<file path="src/rtl/decoder_3to8_if.sv">
// Purpose : select-code / decoded-output bundle for the registered 3-to-8 decoder.
// Ports   : in_1 (select MSB), in_2, in_3 (select LSB) from master; out[7:0] one-hot from slave.
// Latency/backpressure: none at this level; no handshake, a new code every cycle.
interface decoder_3to8_if;

  logic       in_1;  // select bit 2 (MSB)
  logic       in_2;  // select bit 1
  logic       in_3;  // select bit 0 (LSB)
  logic [7:0] out;   // registered decoded lines

  // Master: whoever supplies the select code and consumes the decoded lines.
  modport master (
    output in_1,
    output in_2,
    output in_3,
    input  out
  );

  // Slave: the decoder itself.
  modport slave (
    input  in_1,
    input  in_2,
    input  in_3,
    output out
  );

endinterface

</file>
<file path="src/rtl/decoder_3to8.sv">
// Purpose : registered 3-to-8 line decoder, sel = {in_1,in_2,in_3} asserts out[sel].
// Latency : 1 sys_clk cycle from sampled inputs to out; reset (sync, active-high) wins.
// Backpressure: none; accepts a code and updates out on every rising edge.
//
// Ports:
//   sys_clk  in  1  rising-edge clock
//   sys_rst  in  1  synchronous active-high reset, drives out to "no line selected"
//   dec_if   slave modport of decoder_3to8_if (in_1/in_2/in_3 in, out[7:0] out)
//
// Build option DECODER_ACTIVE_LOW_EN: when defined, out is active-low
// (74HC138 style, out = ~onehot) and resets to 8'hFF; otherwise active-high
// one-hot with reset value 8'h00. The inversion sits in front of the
// register so latency does not change.
module decoder_3to8 (
  input  logic            sys_clk,
  input  logic            sys_rst,
  decoder_3to8_if.slave   dec_if
);

`ifdef DECODER_ACTIVE_LOW_EN
  localparam logic [7:0] OUT_RST_VAL = 8'hFF;
`else
  localparam logic [7:0] OUT_RST_VAL = 8'h00;
`endif

  logic [2:0] sel;
  logic [7:0] onehot;
  logic [7:0] out_d;
  logic [7:0] out_q;

  assign sel = {dec_if.in_1, dec_if.in_2, dec_if.in_3};

  // Full case table. The default arm only matters for X/Z selects, where no
  // line should be driven active; it yields the same "nothing selected"
  // pattern as reset.
  always_comb begin
    onehot = 8'h00;
    case (sel)
      3'b000:  onehot = 8'b0000_0001;
      3'b001:  onehot = 8'b0000_0010;
      3'b010:  onehot = 8'b0000_0100;
      3'b011:  onehot = 8'b0000_1000;
      3'b100:  onehot = 8'b0001_0000;
      3'b101:  onehot = 8'b0010_0000;
      3'b110:  onehot = 8'b0100_0000;
      3'b111:  onehot = 8'b1000_0000;
      default: onehot = 8'h00;
    endcase
  end

  // Polarity applied before the register so both builds share one flop stage.
  always_comb begin
`ifdef DECODER_ACTIVE_LOW_EN
    out_d = ~onehot;
`else
    out_d = onehot;
`endif
  end

  // Reset value is intentionally not the 000 decode: downstream chip-selects
  // must all be inactive while in reset.
  always_ff @(posedge sys_clk) begin
    if (sys_rst) begin
      out_q <= OUT_RST_VAL;
    end else begin
      out_q <= out_d;
    end
  end

  assign dec_if.out = out_q;

  // Active-high view of the registered output, used only by the check below.
  logic [7:0] out_ah;
`ifdef DECODER_ACTIVE_LOW_EN
  assign out_ah = ~out_q;
`else
  assign out_ah = out_q;
`endif

  // Any edge taken out of reset must leave exactly one line selected.
  a_onehot_out: assert property (@(posedge sys_clk) !sys_rst |=> $onehot(out_ah));

endmodule

</file>
<file path="src/flat_wrapper.sv">
// flat-port wrapper written by rule: the top's interface ports become plain ports
module decoder_3to8_flat 
  (sys_clk, sys_rst, dec_if_in_1, dec_if_in_2, dec_if_in_3, dec_if_out);
  decoder_3to8_if dec_if_i ();
  input  logic sys_clk;
  input  logic sys_rst;
  input wire logic [$bits(dec_if_i.in_1)-1:0] dec_if_in_1;
  input wire logic [$bits(dec_if_i.in_2)-1:0] dec_if_in_2;
  input wire logic [$bits(dec_if_i.in_3)-1:0] dec_if_in_3;
  output wire logic [$bits(dec_if_i.out)-1:0] dec_if_out;
  assign dec_if_i.in_1 = dec_if_in_1;
  assign dec_if_i.in_2 = dec_if_in_2;
  assign dec_if_i.in_3 = dec_if_in_3;
  assign dec_if_out = dec_if_i.out;
  decoder_3to8 u_core (.sys_clk(sys_clk), .sys_rst(sys_rst), .dec_if(dec_if_i));
endmodule
</file>
<file path="config.mk">
export PLATFORM = ihp-sg13g2
export DESIGN_NAME = decoder_3to8_flat
export DESIGN_NICKNAME = d
export VERILOG_FILES = /design/src/rtl/decoder_3to8_if.sv /design/src/rtl/decoder_3to8.sv /design/src/flat_wrapper.sv
export SDC_FILE = /design/constraint.sdc
export NUM_CORES = 1
export LEC_CHECK = 0
export CAP_MARGIN = 20
export CORE_AREA = 22 22 85 88
export DETAILED_ROUTE_END_ITERATION = 7
export DIE_AREA = 0 0 107 110
export DONT_BUFFER_PORTS = 1
export SKIP_CTS_REPAIR_TIMING = 1
export SYNTH_ARGS = -nofsm -noshare
export SYNTH_HDL_FRONTEND = slang
export SYNTH_SLANG_ARGS = --single-unit
</file>
<file path="constraint.sdc">
create_clock -name sys_clk -period 0.8 [get_ports sys_clk]
set_clock_uncertainty 0.2 [all_clocks]
set_input_delay 0.16 -clock sys_clk [delete_from_list [all_inputs] [get_ports sys_clk]]
set_output_delay 0.16 -clock sys_clk [all_outputs]
set_load 0.03 [all_outputs]
</file>
After elaboration in Yosys (flattened, before gate mapping)
Memory sizes are Yosys's and may differ from the RTL's. A register that Yosys moved wholly into a read port is not among the register bits.
Index checks and enable logic that the tools add are counted.
{ "word_totals": {"reg_bits": 0, "latch_bits": 0, "mem_bits_rw": 0, "mem_bits_ro": 64, "input_bits": 5, "output_inout_bits": 8, "elab_cells": 1, "mem_count": 1} }
{ "classes": {"addsub": 0, "mul": 0, "div_mod_pow": 0, "magnitude_cmp": 0, "n_eq_ne": 0, "shift": 0, "n_mux": 0, "bitwise_logic": 0, "reduce_logical": 0} }
{ "mem_list": {"columns": ["memory", "words", "word_bits", "rd", "rd_clocked_by_memory_dff", "wr", "line_no", "text"], "rows": [
  ["(no name shown)", 8, 8, 1, 1, 0, "decoder_3to8.sv:38", "case (sel)"]
]} }

Depth between registers and ports, before layout
Gate-level depths: netlist of the first run.
{ "logic_depth": {"depth_word": 0, "ltp_mapped": 2, "ltp_nobuf": 2} }

Worst setup path after synthesis of the first run
OpenSTA, ideal clock, no wires.
{ "synth_timing": {"path_type": "input port to flip-flop", "startpoint": "input sys_rst", "endpoint": "register u_core.out_q[4], in the netlist u_core.dec_if.out[4]", "setup_time_ps": 126, "t_arrival_ps": 326, "required_time_ps": 474, "slack_ps": 148, "cell_stages": 2, "n_path_buf": 0, "cell_sequence": "nand2b_2 nor3_2"} }
{ "synth_rtl": {"columns": ["element", "line_no", "text"], "rows": [
  ["start, declared", "flat_wrapper.sv:6", "input logic sys_rst;"],
  ["end, declared", "decoder_3to8.sv:29", "logic [7:0] out_q;"]
]} }

Worst setup path after layout of the first run
{ "layout_timing": {"startpoint": "register u_core.out_q[7], in the netlist u_core.dec_if.out[7]", "endpoint": "output dec_if_out[7]"} }
{ "layout_rtl": {"columns": ["element", "line_no", "text"], "rows": [
  ["end, declared", "flat_wrapper.sv:10", "output wire logic [$bits(dec_if_i.out)-1:0] dec_if_out;"]
]} }
No word-level cell between the ends.

==> PnR_summary.wiki, run 1 <==
{| class="wikitable"
! Metric !! Value
|-
| Area growth syn-to-layout || 17.6%
|-
| Number of warnings printed during yosys synthesis || 1
|-
| Clock buffer depth || 2
|-
| Hold slack final || -137 ps
|-
| Clock tree from TritonCTS || done
|-
| Sequential fraction of the synthesis area || 76.1%
|-
| Flip-flop count of the largest register, all copies and words added || 8
|-
| Dominant combinational cell family by area after synthesis || simple AND/OR/NAND/NOR gates
|-
| Fraction of the mapped netlist area in compound gates || 0%
|-
| Number of rows in the core area || 17
|-
| Sort of element at the start of the critical path || flop
|-
| Hold Fails Final Rpt || 8
|-
| Path type of the worst min-delay path || in -> reg
|-
| Area of the mapped netlist || 515 µm²
|-
| Die height || 110 µm
|-
| Routed vias/inst || 4.90
|-
| Required time worst endpoint || 440 ps
|-
| Normalized max-slew margin || 94.4%
|-
| Total Die Area || 11800 µm²
|-
| Count of cell types in the netlist || 9
|-
| Run status || finished with violations
|-
| Max-slew violations || 0
|-
| DRC violations left || 0
|-
| Register clock-pin slew on the reported worst setup and hold paths || 40 ps
|-
| Power density over the cells || 1220 nW/µm²
|-
| Peak VDD IR || 2.61 mV
|-
| Largest fanout on the critical path || 1
|-
| Number of iterations in the first detailed-routing pass || 4
|-
| Cts bufs inserted || 3
|-
| Antenna Nets Post-Route || 0
|-
| Min Tclk post-route || 767 ps
|-
| Routed WL per cell || 30.8 µm
|-
| ANT cells || 0
|-
| Effective utilization at floorplan || 12.8%
|-
| Width of the chip || 107 µm
|-
| Final Setup Violations || 0
|-
| GRT overflow || 0
|-
| Number of nets in the finished design || 38
|-
| Number of flip-flops and latches in the synthesized netlist || 8
|-
| Fraction of final layout cells with drive strength greater than 1 || 38.7%
|-
| First-pass GRT wire length || 1.28 mm
|-
| Pin count of the biggest net entering global routing || 6
|-
| Util after Layout || 15.0%
|-
| Crit. End Element || primary output
|-
| Number of max-fanout violations in the final report || 0
|-
| Total number of H-tree levels || 1
|-
| Slew @ Worst Pin || 139 ps
|-
| Global-route total usage across every layer || 1.25%
|-
| Clock sink count || 8
|-
| Tcrit/Tclk final || 95.9%
|-
| Total design power || 0.000737 W
|-
| Via total after detailed routing || 152
|-
| Stages on worst setup path || 0
|-
| Clock root buffer master || sg13g2_buf_2
|-
| Floorplan core area || 4040 µm²
|-
| XOR/XNOR Fraction of Synth Area || 0%
|-
| Antenna violations before repair || 0
|-
| Setup TNS || 0 ps
|-
| Tapcell Cnt || 0
|-
| Final estimated routing congestion in global placement || 0.491
|-
| Multiplexer share of the synthesized area || 0%
|-
| Synthesized-area fraction occupied by and/or/nand/nor cells || 22.5%
|-
| Maximum frequency from static timing analysis || 1300 MHz
|-
| Reported leakage power || 214 nW
|-
| Number of global-route vias before repair || 152
|-
| Setup repair after global routing missed its margin || no
|-
| Worst hold path stage count || 1
|-
| Total of buffers placed on input and output ports || 0
|-
| Syn Inst Count || 21
|-
| Max capacitance violation total || 0
|-
| Initial DRC Count || 6
|-
| Failing checks || negative hold slack
|-
| Crit Path Class || reg -> out
|-
| Number of top-level design ports || 13
|-
| Overall routed net length || 954 µm
|-
| Post-synthesis average cell area || 24.5 µm²
|-
| Crit path DAT || 410 ps
|-
| Fillers || 310
|}
-- power breakdown --
group	internal [W]	switching [W]
Clock	0.0000740	0.0000793
Combinational	0.00000605	0.00000924
Sequential	0.000555	0.0000123
-- layout by cell type (no fill, tap or decap) --
cell type / Yosys / routed
sg13g2_buf_2: 0 / 3
sg13g2_nor2_1: 3 / 3
sg13g2_nor3_1: 3 / 3
sg13g2_nand2_1: 1 / 1
sg13g2_nand2b_1: 2 / 2
sg13g2_tiehi: 1 / 8
sg13g2_nor4_1: 1 / 1
sg13g2_dfrbpq_1: 8 / 1
sg13g2_dfrbpq_2: 0 / 7
sg13g2_nor3_2: 1 / 1
sg13g2_nand2b_2: 1 / 1
-- kinds of logic (layout without fill, tap and decap cells) --
group                  after synthesis  after routing
other                                1              8
flip-flops                           8              8
AND/OR/NAND/NOR                     12             12
buffers and inverters                0              3
-- synthesized netlist by cell type --
master	count	share of area, %
sg13g2_dfrbpq_1	8	76
sg13g2_nor2_1	3	4.2
sg13g2_nor3_1	3	5.3
sg13g2_nand2b_1	2	3.5
sg13g2_nand2_1	1	1.4
sg13g2_nand2b_2	1	2.8
sg13g2_nor3_2	1	3.2
sg13g2_nor4_1	1	2.1
sg13g2_tiehi	1	1.4
-- metal layers --
metal,part of all wire [%],wire length [µm],GRT usage [%]
Metal2,49,472,2.82
Metal3,51,482,2.23
Metal4,0,0,0
Metal5,0,0,0
-- cell type report --
cell class | count | area [µm²] | area share [%]
clock buffers | 3 | 27.2 | 4.49
multi-input cells | 12 | 116 | 19.2
tie cells | 8 | 58.1 | 9.58
flip-flops and latches | 8 | 405 | 66.8
-- worst paths after layout --
path,startpoint,endpoint,slack (ps)
worst min-delay path,dec_if_in_3,u_core.dec_if.out[4],-140
worst max-delay path,u_core.dec_if.out[7],dec_if_out[7],30
-- through the flow --
stage,instances,cell area [µm²],hold WS [ps],worst slack (ps)
floorplan,28,566,15.5,148
CTS,31,593,-142,3.49
finish,31,606,-137,32.7
global route,31,606,-153,0.775
global placement,28,566,21.5,99.5
detailed placement,28,566,21.6,96.6
No activity file was read; power rests on OpenSTA's default activity.
==> inputs of run 2 (changes only) <==
PLACE_DENSITY = 0.3   (was unset)
==> run 2 against run 1 <==
- the flow still finishes with violations (negative hold slack)
- non-clock buffer count unchanged
- combinational power about the same
- critical path depth unchanged
- sequential power about the same
- maximum frequency decreased by 0.80%
- setup slack worse by 6.2 ps
- sequential cell count unchanged
- hold slack is essentially flat
- clock power hardly changed
- critical endpoint is now dec_if_out[3]
- highest routed layer unchanged
==> PnR_summary.wiki, run 2 (synthesis gave the netlist of run 1 again) <==
{| class="wikitable"
! Metric !! Value
|-
| Tcrit/Tclk final || 96.7%
|-
| Hold slack final || -137 ps
|-
| Share of power burned in combinational logic || 2.1%
|-
| Via total after detailed routing || 159
|-
| Slew @ Worst Pin || 148 ps
|-
| Largest fanout on the critical path || 1
|-
| Die height || 110 µm
|-
| Fraction of final layout cells with drive strength greater than 1 || 25.8%
|-
| Util after Layout || 14.8%
|-
| Total of buffers placed on input and output ports || 0
|-
| Routed WL per cell || 30.5 µm
|-
| Peak VDD IR || 1.53 mV
|-
| Area growth syn-to-layout || 16.2%
|-
| Maximum frequency from static timing analysis || 1290 MHz
|-
| Fillers || 305
|-
| Footprint of the multi-input gates || 116 µm²
|-
| Width of the chip || 107 µm
|-
| Failing checks || negative hold slack
|-
| Max-slew violations || 0
|-
| Path type of the worst min-delay path || in -> reg
|-
| Number of nets in the finished design || 38
|-
| Pin count of the biggest net entering global routing || 6
|-
| Length of routed Metal4 wiring || 0 µm
|-
| Number of top-level design ports || 13
|-
| Number of global-route vias before repair || 175
|-
| Flip-flop count of the largest register, all copies and words added || 8
|-
| Crit Path Class || reg -> out
|-
| Global-route total usage across every layer || 1.29%
|-
| Antenna Nets Post-Route || 0
|-
| Min Tclk post-route || 774 ps
|-
| Clock root buffer master || sg13g2_buf_2
|-
| Register clock-pin slew on the reported worst setup and hold paths || 40 ps
|-
| Total number of H-tree levels || 1
|-
| Clock tree from TritonCTS || done
|-
| Internal Pwr Total || 0.000633 W
|-
| Sequential cell area || 397 µm²
|-
| GRT overflow || 0
|-
| Required time worst endpoint || 440 ps
|-
| Leading cell types in the layout, fill and taps excluded || sg13g2_tiehi, sg13g2_dfrbpq_1
|-
| Antenna violations before repair || 0
|-
| Routed length on Metal2 || 425 µm
|-
| DRC violations left || 0
|-
| Tapcell Cnt || 0
|-
| Overall routed net length || 946 µm
|-
| Cts bufs inserted || 3
|-
| Number of rows in the core area || 17
|-
| Number of max-fanout violations in the final report || 0
|-
| Crit. End Element || primary output
|-
| Clock buffer depth || 2
|-
| Number of iterations in the first detailed-routing pass || 2
|-
| Detailed Place HPWL || 827 µm
|-
| Wire length on Metal3 || 521 µm
|-
| Fraction of power consumed by sequential logic || 77.1%
|-
| Normalized max-slew margin || 94.1%
|-
| Reported leakage power || 214 nW
|-
| Effective utilization at floorplan || 12.8%
|-
| Power density over the cells || 1220 nW/µm²
|-
| Setup repair after global routing missed its margin || no
|-
| Hold Fails Final Rpt || 8
|-
| Most common cell after layout, fill and taps aside || sg13g2_tiehi
|-
| Max capacitance violation total || 0
|-
| Floorplan core area || 4040 µm²
|-
| Crit path DAT || 410 ps
|-
| Final estimated routing congestion in global placement || 0.491
|-
| Relative contribution of the clock network to total power || 20.7%
|-
| Worst hold path stage count || 1
|-
| Switch Pwr || 0.0000997 W
|-
| Final Setup Violations || 0
|-
| Switching share of power || 13.6%
|-
| Setup TNS || 0 ps
|-
| Sort of element at the start of the critical path || flop
|-
| Routed vias/inst || 5.13
|-
| HP Start || dec_if_in_3
|-
| Stages on worst setup path || 0
|-
| First-pass GRT wire length || 1.34 mm
|-
| Initial DRC Count || 14
|-
| Run status || finished with violations
|-
| ANT cells || 0
|-
| Endpoint with the worst hold slack || u_core.dec_if.out[4]
|-
| Total Die Area || 11800 µm²
|-
| Clock sink count || 8
|}
==> run 2: power by group through the flow <==
stage          sequential (W)  clock [W]  combinational (W)
2_1_floorplan        0.000570          0          0.0000132
3_3_place_gp         0.000572          0          0.0000153
3_5_place_dp         0.000572          0          0.0000151
4_1_cts              0.000564   0.000159          0.0000151
5_1_grt              0.000565   0.000176          0.0000185
6_report             0.000566   0.000152          0.0000155
==> run 2: layout make-up <==
type	instances	share of cell area, %
Clock buffer	3	4.55
Multi-Input combinational cell	12	19.4
Sequential cell	8	66.4
Tie cell	8	9.70
==> run 2: metal layers <==
layer,share of wire [%],GRT usage [%],vias up
Metal4,0,0,0
Metal3,55,2.45,0
Metal5,0,0,-
Metal1,-,-,88
Metal2,45,2.74,71
==> run 2: stage by stage <==
step / total power (W) / std cells / setup slack, ps / hold WS (ps) / cell area, µm²
after floorplan: 0.000583 / 28 / 148 / 15.5 / 566
after global placement: 0.000587 / 28 / 104 / 22.0 / 566
after detailed placement: 0.000587 / 28 / 93.8 / 22.3 / 566
after CTS: 0.000738 / 31 / 8.63 / -139 / 593
after global routing: 0.000760 / 31 / 0.743 / -153 / 599
final: 0.000733 / 31 / 26.5 / -137 / 599
==> run 2: worst max-delay path by stage <==
stage,slack [ps],to,from
global placement,100,u_core.dec_if.out[1],dec_if_in_2
floorplan,150,u_core.dec_if.out[4],sys_rst
detailed placement,90,u_core.dec_if.out[5],sys_rst
global route,0.7,dec_if_out[3],u_core.dec_if.out[3]
finish,30,dec_if_out[3],u_core.dec_if.out[3]
CTS,9,dec_if_out[0],u_core.dec_if.out[0]
==> inputs of run 3 (changes only) <==
ABC_AREA = 1   (was unset)
==> run 3 against run 2 <==
- setup slack improved by 3.1 ps
- synthesized cell count rose by 29%
- clock power barely moved
- synthesized area rose by 7.7%
- non-clock buffer count did not move
- routed wire length fell by 0.53%
- the flow still finishes with violations (negative hold slack)
- sequential cell count did not move
- count of clock-buffer cells in the layout did not move
- hold slack improved by 34 ps
- power rose by 1.5%
- first-iteration DRC count fell by 57%
- global-route usage did not move
==> PnR_summary.wiki, run 3 <==
{| class="wikitable"
! Metric !! Value
|-
| Number of flip-flops and latches in the synthesized netlist || 8
|-
| ANT cells || 0
|-
| Area growth syn-to-layout || 16.0%
|-
| Syn Inst Count || 27
|-
| XOR/XNOR Fraction of Synth Area || 0%
|-
| Fraction of final layout cells with drive strength greater than 1 || 48.6%
|-
| Number of nets in the finished design || 44
|-
| Number of top-level design ports || 13
|-
| First-pass GRT wire length || 1.43 mm
|-
| Number of warnings printed during yosys synthesis || 1
|-
| Synthesized-area fraction occupied by and/or/nand/nor cells || 21.6%
|-
| Run status || finished with violations
|-
| Number of max-fanout violations in the final report || 0
|-
| Endpoint with the worst hold slack || u_core.dec_if.out[6]
|-
| Setup repair after global routing missed its margin || no
|-
| Clock buffer depth || 2
|-
| Multiplexer share of the synthesized area || 0%
|-
| Width of the chip || 107 µm
|-
| Final estimated routing congestion in global placement || 0.467
|-
| Fraction of the mapped netlist area in compound gates || 0%
|-
| Top_reg_cell synth || sg13g2_dfrbpq_1
|-
| Die height || 110 µm
|-
| Crit Path Class || reg -> out
|-
| Placed cell count || 34
|-
| Peak VDD IR || 1.87 mV
|-
| Floorplan core area || 4040 µm²
|-
| Failing checks || negative hold slack
|-
| Tapcell Cnt || 0
|-
| GRT overflow || 0
|-
| Internal Pwr Total || 0.000636 W
|-
| Top-area cell type share of the netlist area || 70.6%
|-
| Power density over the cells || 1160 nW/µm²
|-
| Largest fanout on the critical path || 1
|-
| Count of cell types in the netlist || 7
|-
| Slew @ Worst Pin || 138 ps
|-
| Worst hold path stage count || 2
|-
| Sequential fraction of the synthesis area || 70.6%
|-
| Area leader, netlist || sg13g2_dfrbpq_1
|-
| Routed length on Metal2 || 505 µm
|-
| Fraction of power consumed by sequential logic || 76.2%
|-
| Flip-flop count of the largest register, all copies and words added || 8
|-
| Total Die Area || 11800 µm²
|-
| Top cells by instance count after synthesis || sg13g2_dfrbpq_1, sg13g2_nor2_1, sg13g2_nand2_2, sg13g2_inv_2, sg13g2_inv_4
|-
| HP Start || dec_if_in_2
|-
| Number of rows in the core area || 17
|-
| Relative contribution of the clock network to total power || 20.9%
|-
| Required time worst endpoint || 440 ps
|-
| Overall routed net length || 941 µm
|-
| Hold Fails Final Rpt || 8
|-
| Total design power || 0.000744 W
|-
| Effective utilization at floorplan || 13.7%
|-
| Path type of the worst min-delay path || in -> reg
|-
| Post-synthesis average cell area || 20.6 µm²
|-
| Length of routed Metal4 wiring || 0 µm
|-
| Switching share of power || 14.6%
|-
| Detailed Place HPWL || 822 µm
|-
| Clock sink count || 8
|-
| Wire length on Metal3 || 435 µm
|-
| Number of standard cells in the final layout excluding fillers || 37
|-
| Routed WL per cell || 25.4 µm
|-
| Number of iterations in the first detailed-routing pass || 2
|-
| Dominant combinational cell family by area after synthesis || simple AND/OR/NAND/NOR gates
|-
| Cells taking the most area after synthesis || sg13g2_dfrbpq_1, sg13g2_nor2_1, sg13g2_nand2_2
|-
| Max-slew violations || 0
|-
| DRC violations left || 0
|-
| Total of buffers placed on input and output ports || 0
|-
| Start point of the critical path || u_core.dec_if.out[0]
|-
| Switch Pwr || 0.000109 W
|-
| Final Setup Violations || 0
|-
| Clock root buffer master || sg13g2_buf_2
|-
| Register clock-pin slew on the reported worst setup and hold paths || 50 ps
|-
| Antenna violations before repair || 0
|-
| Max capacitance violation total || 0
|-
| Antenna Nets Post-Route || 0
|-
| Cts bufs inserted || 3
|-
| Global-route total usage across every layer || 1.29%
|-
| Setup TNS || 0 ps
|-
| Sort of element at the start of the critical path || flop
|-
| Min Tclk post-route || 770 ps
|-
| Initial DRC Count || 6
|-
| Number of global-route vias before repair || 198
|-
| Hold slack final || -103 ps
|-
| Crit. End Element || primary output
|-
| Routed vias/inst || 4.41
|-
| Pin count of the biggest net entering global routing || 5
|-
| Leading cell types in the layout, fill and taps excluded || sg13g2_nor2_1, sg13g2_tiehi, sg13g2_dfrbpq_2
|-
| Crit path DAT || 410 ps
|-
| Clock tree from TritonCTS || done
|-
| Maximum frequency from static timing analysis || 1300 MHz
|-
| Area of the mapped netlist || 555 µm²
|-
| Reported leakage power || 212 nW
|-
| Total number of H-tree levels || 1
|-
| Normalized max-slew margin || 94.5%
|-
| Share of power burned in combinational logic || 2.9%
|-
| Tcrit/Tclk final || 96.3%
|-
| Via total after detailed routing || 163
|}
run 3: kinds of logic after synthesis:
family,count (synthesis)
AND/OR/NAND/NOR,14
other,1
buffers and inverters,4
flip-flops,8
run 3: how the worst max path moves through the flow:
| stage | depth (start not counted) | end | slack [ps] |
|---|---|---|---|
| CTS | 0 | dec_if_out[6] | 2 |
| finish | 0 | dec_if_out[0] | 30 |
| global route | 0 | dec_if_out[5] | 1 |
| floorplan | 3 | u_core.dec_if.out[4] | 200 |
| global placement | 3 | u_core.dec_if.out[5] | 130 |
| detailed placement | 3 | u_core.dec_if.out[3] | 140 |
run 3: power by group through the flow:
| stage | clock, W | combinational [W] | sequential (W) |
|---|---|---|---|
| 4_1_cts | 0.000166 | 0.0000222 | 0.000563 |
| 6_report | 0.000155 | 0.0000219 | 0.000567 |
| 3_5_place_dp | 0 | 0.0000222 | 0.000572 |
| 3_3_place_gp | 0 | 0.0000224 | 0.000572 |
| 5_1_grt | 0.000178 | 0.0000265 | 0.000567 |
| 2_1_floorplan | 0 | 0.0000188 | 0.000570 |
run 3: layer usage:
metal | track usage (%) | vias up | part of all wire (%)
Metal1 | - | 97 | -
Metal2 | 3.31 | 66 | 54
Metal3 | 2.01 | 0 | 46
Metal5 | 0 | - | 0
Metal4 | 0 | 0 | 0
run 3: area by class of cell:
type	count	area, µm²
fillers	305	3400
flip-flops and latches	8	403
multi-input cells	14	120
tie cells	8	58.1
inverters	4	36.3
clock buffers	3	27.2
run 3: metrics by stage:
step | util [%] | instance area [µm²] | setup slack (ps)
2_1_floorplan | - | 606 | 195
3_3_place_gp | 15.0 | 606 | 133
3_5_place_dp | 15.0 | 606 | 138
4_1_cts | 15.7 | 633 | 2.21
5_1_grt | 15.9 | 644 | 1.30
6_report | 15.9 | 644 | 29.6
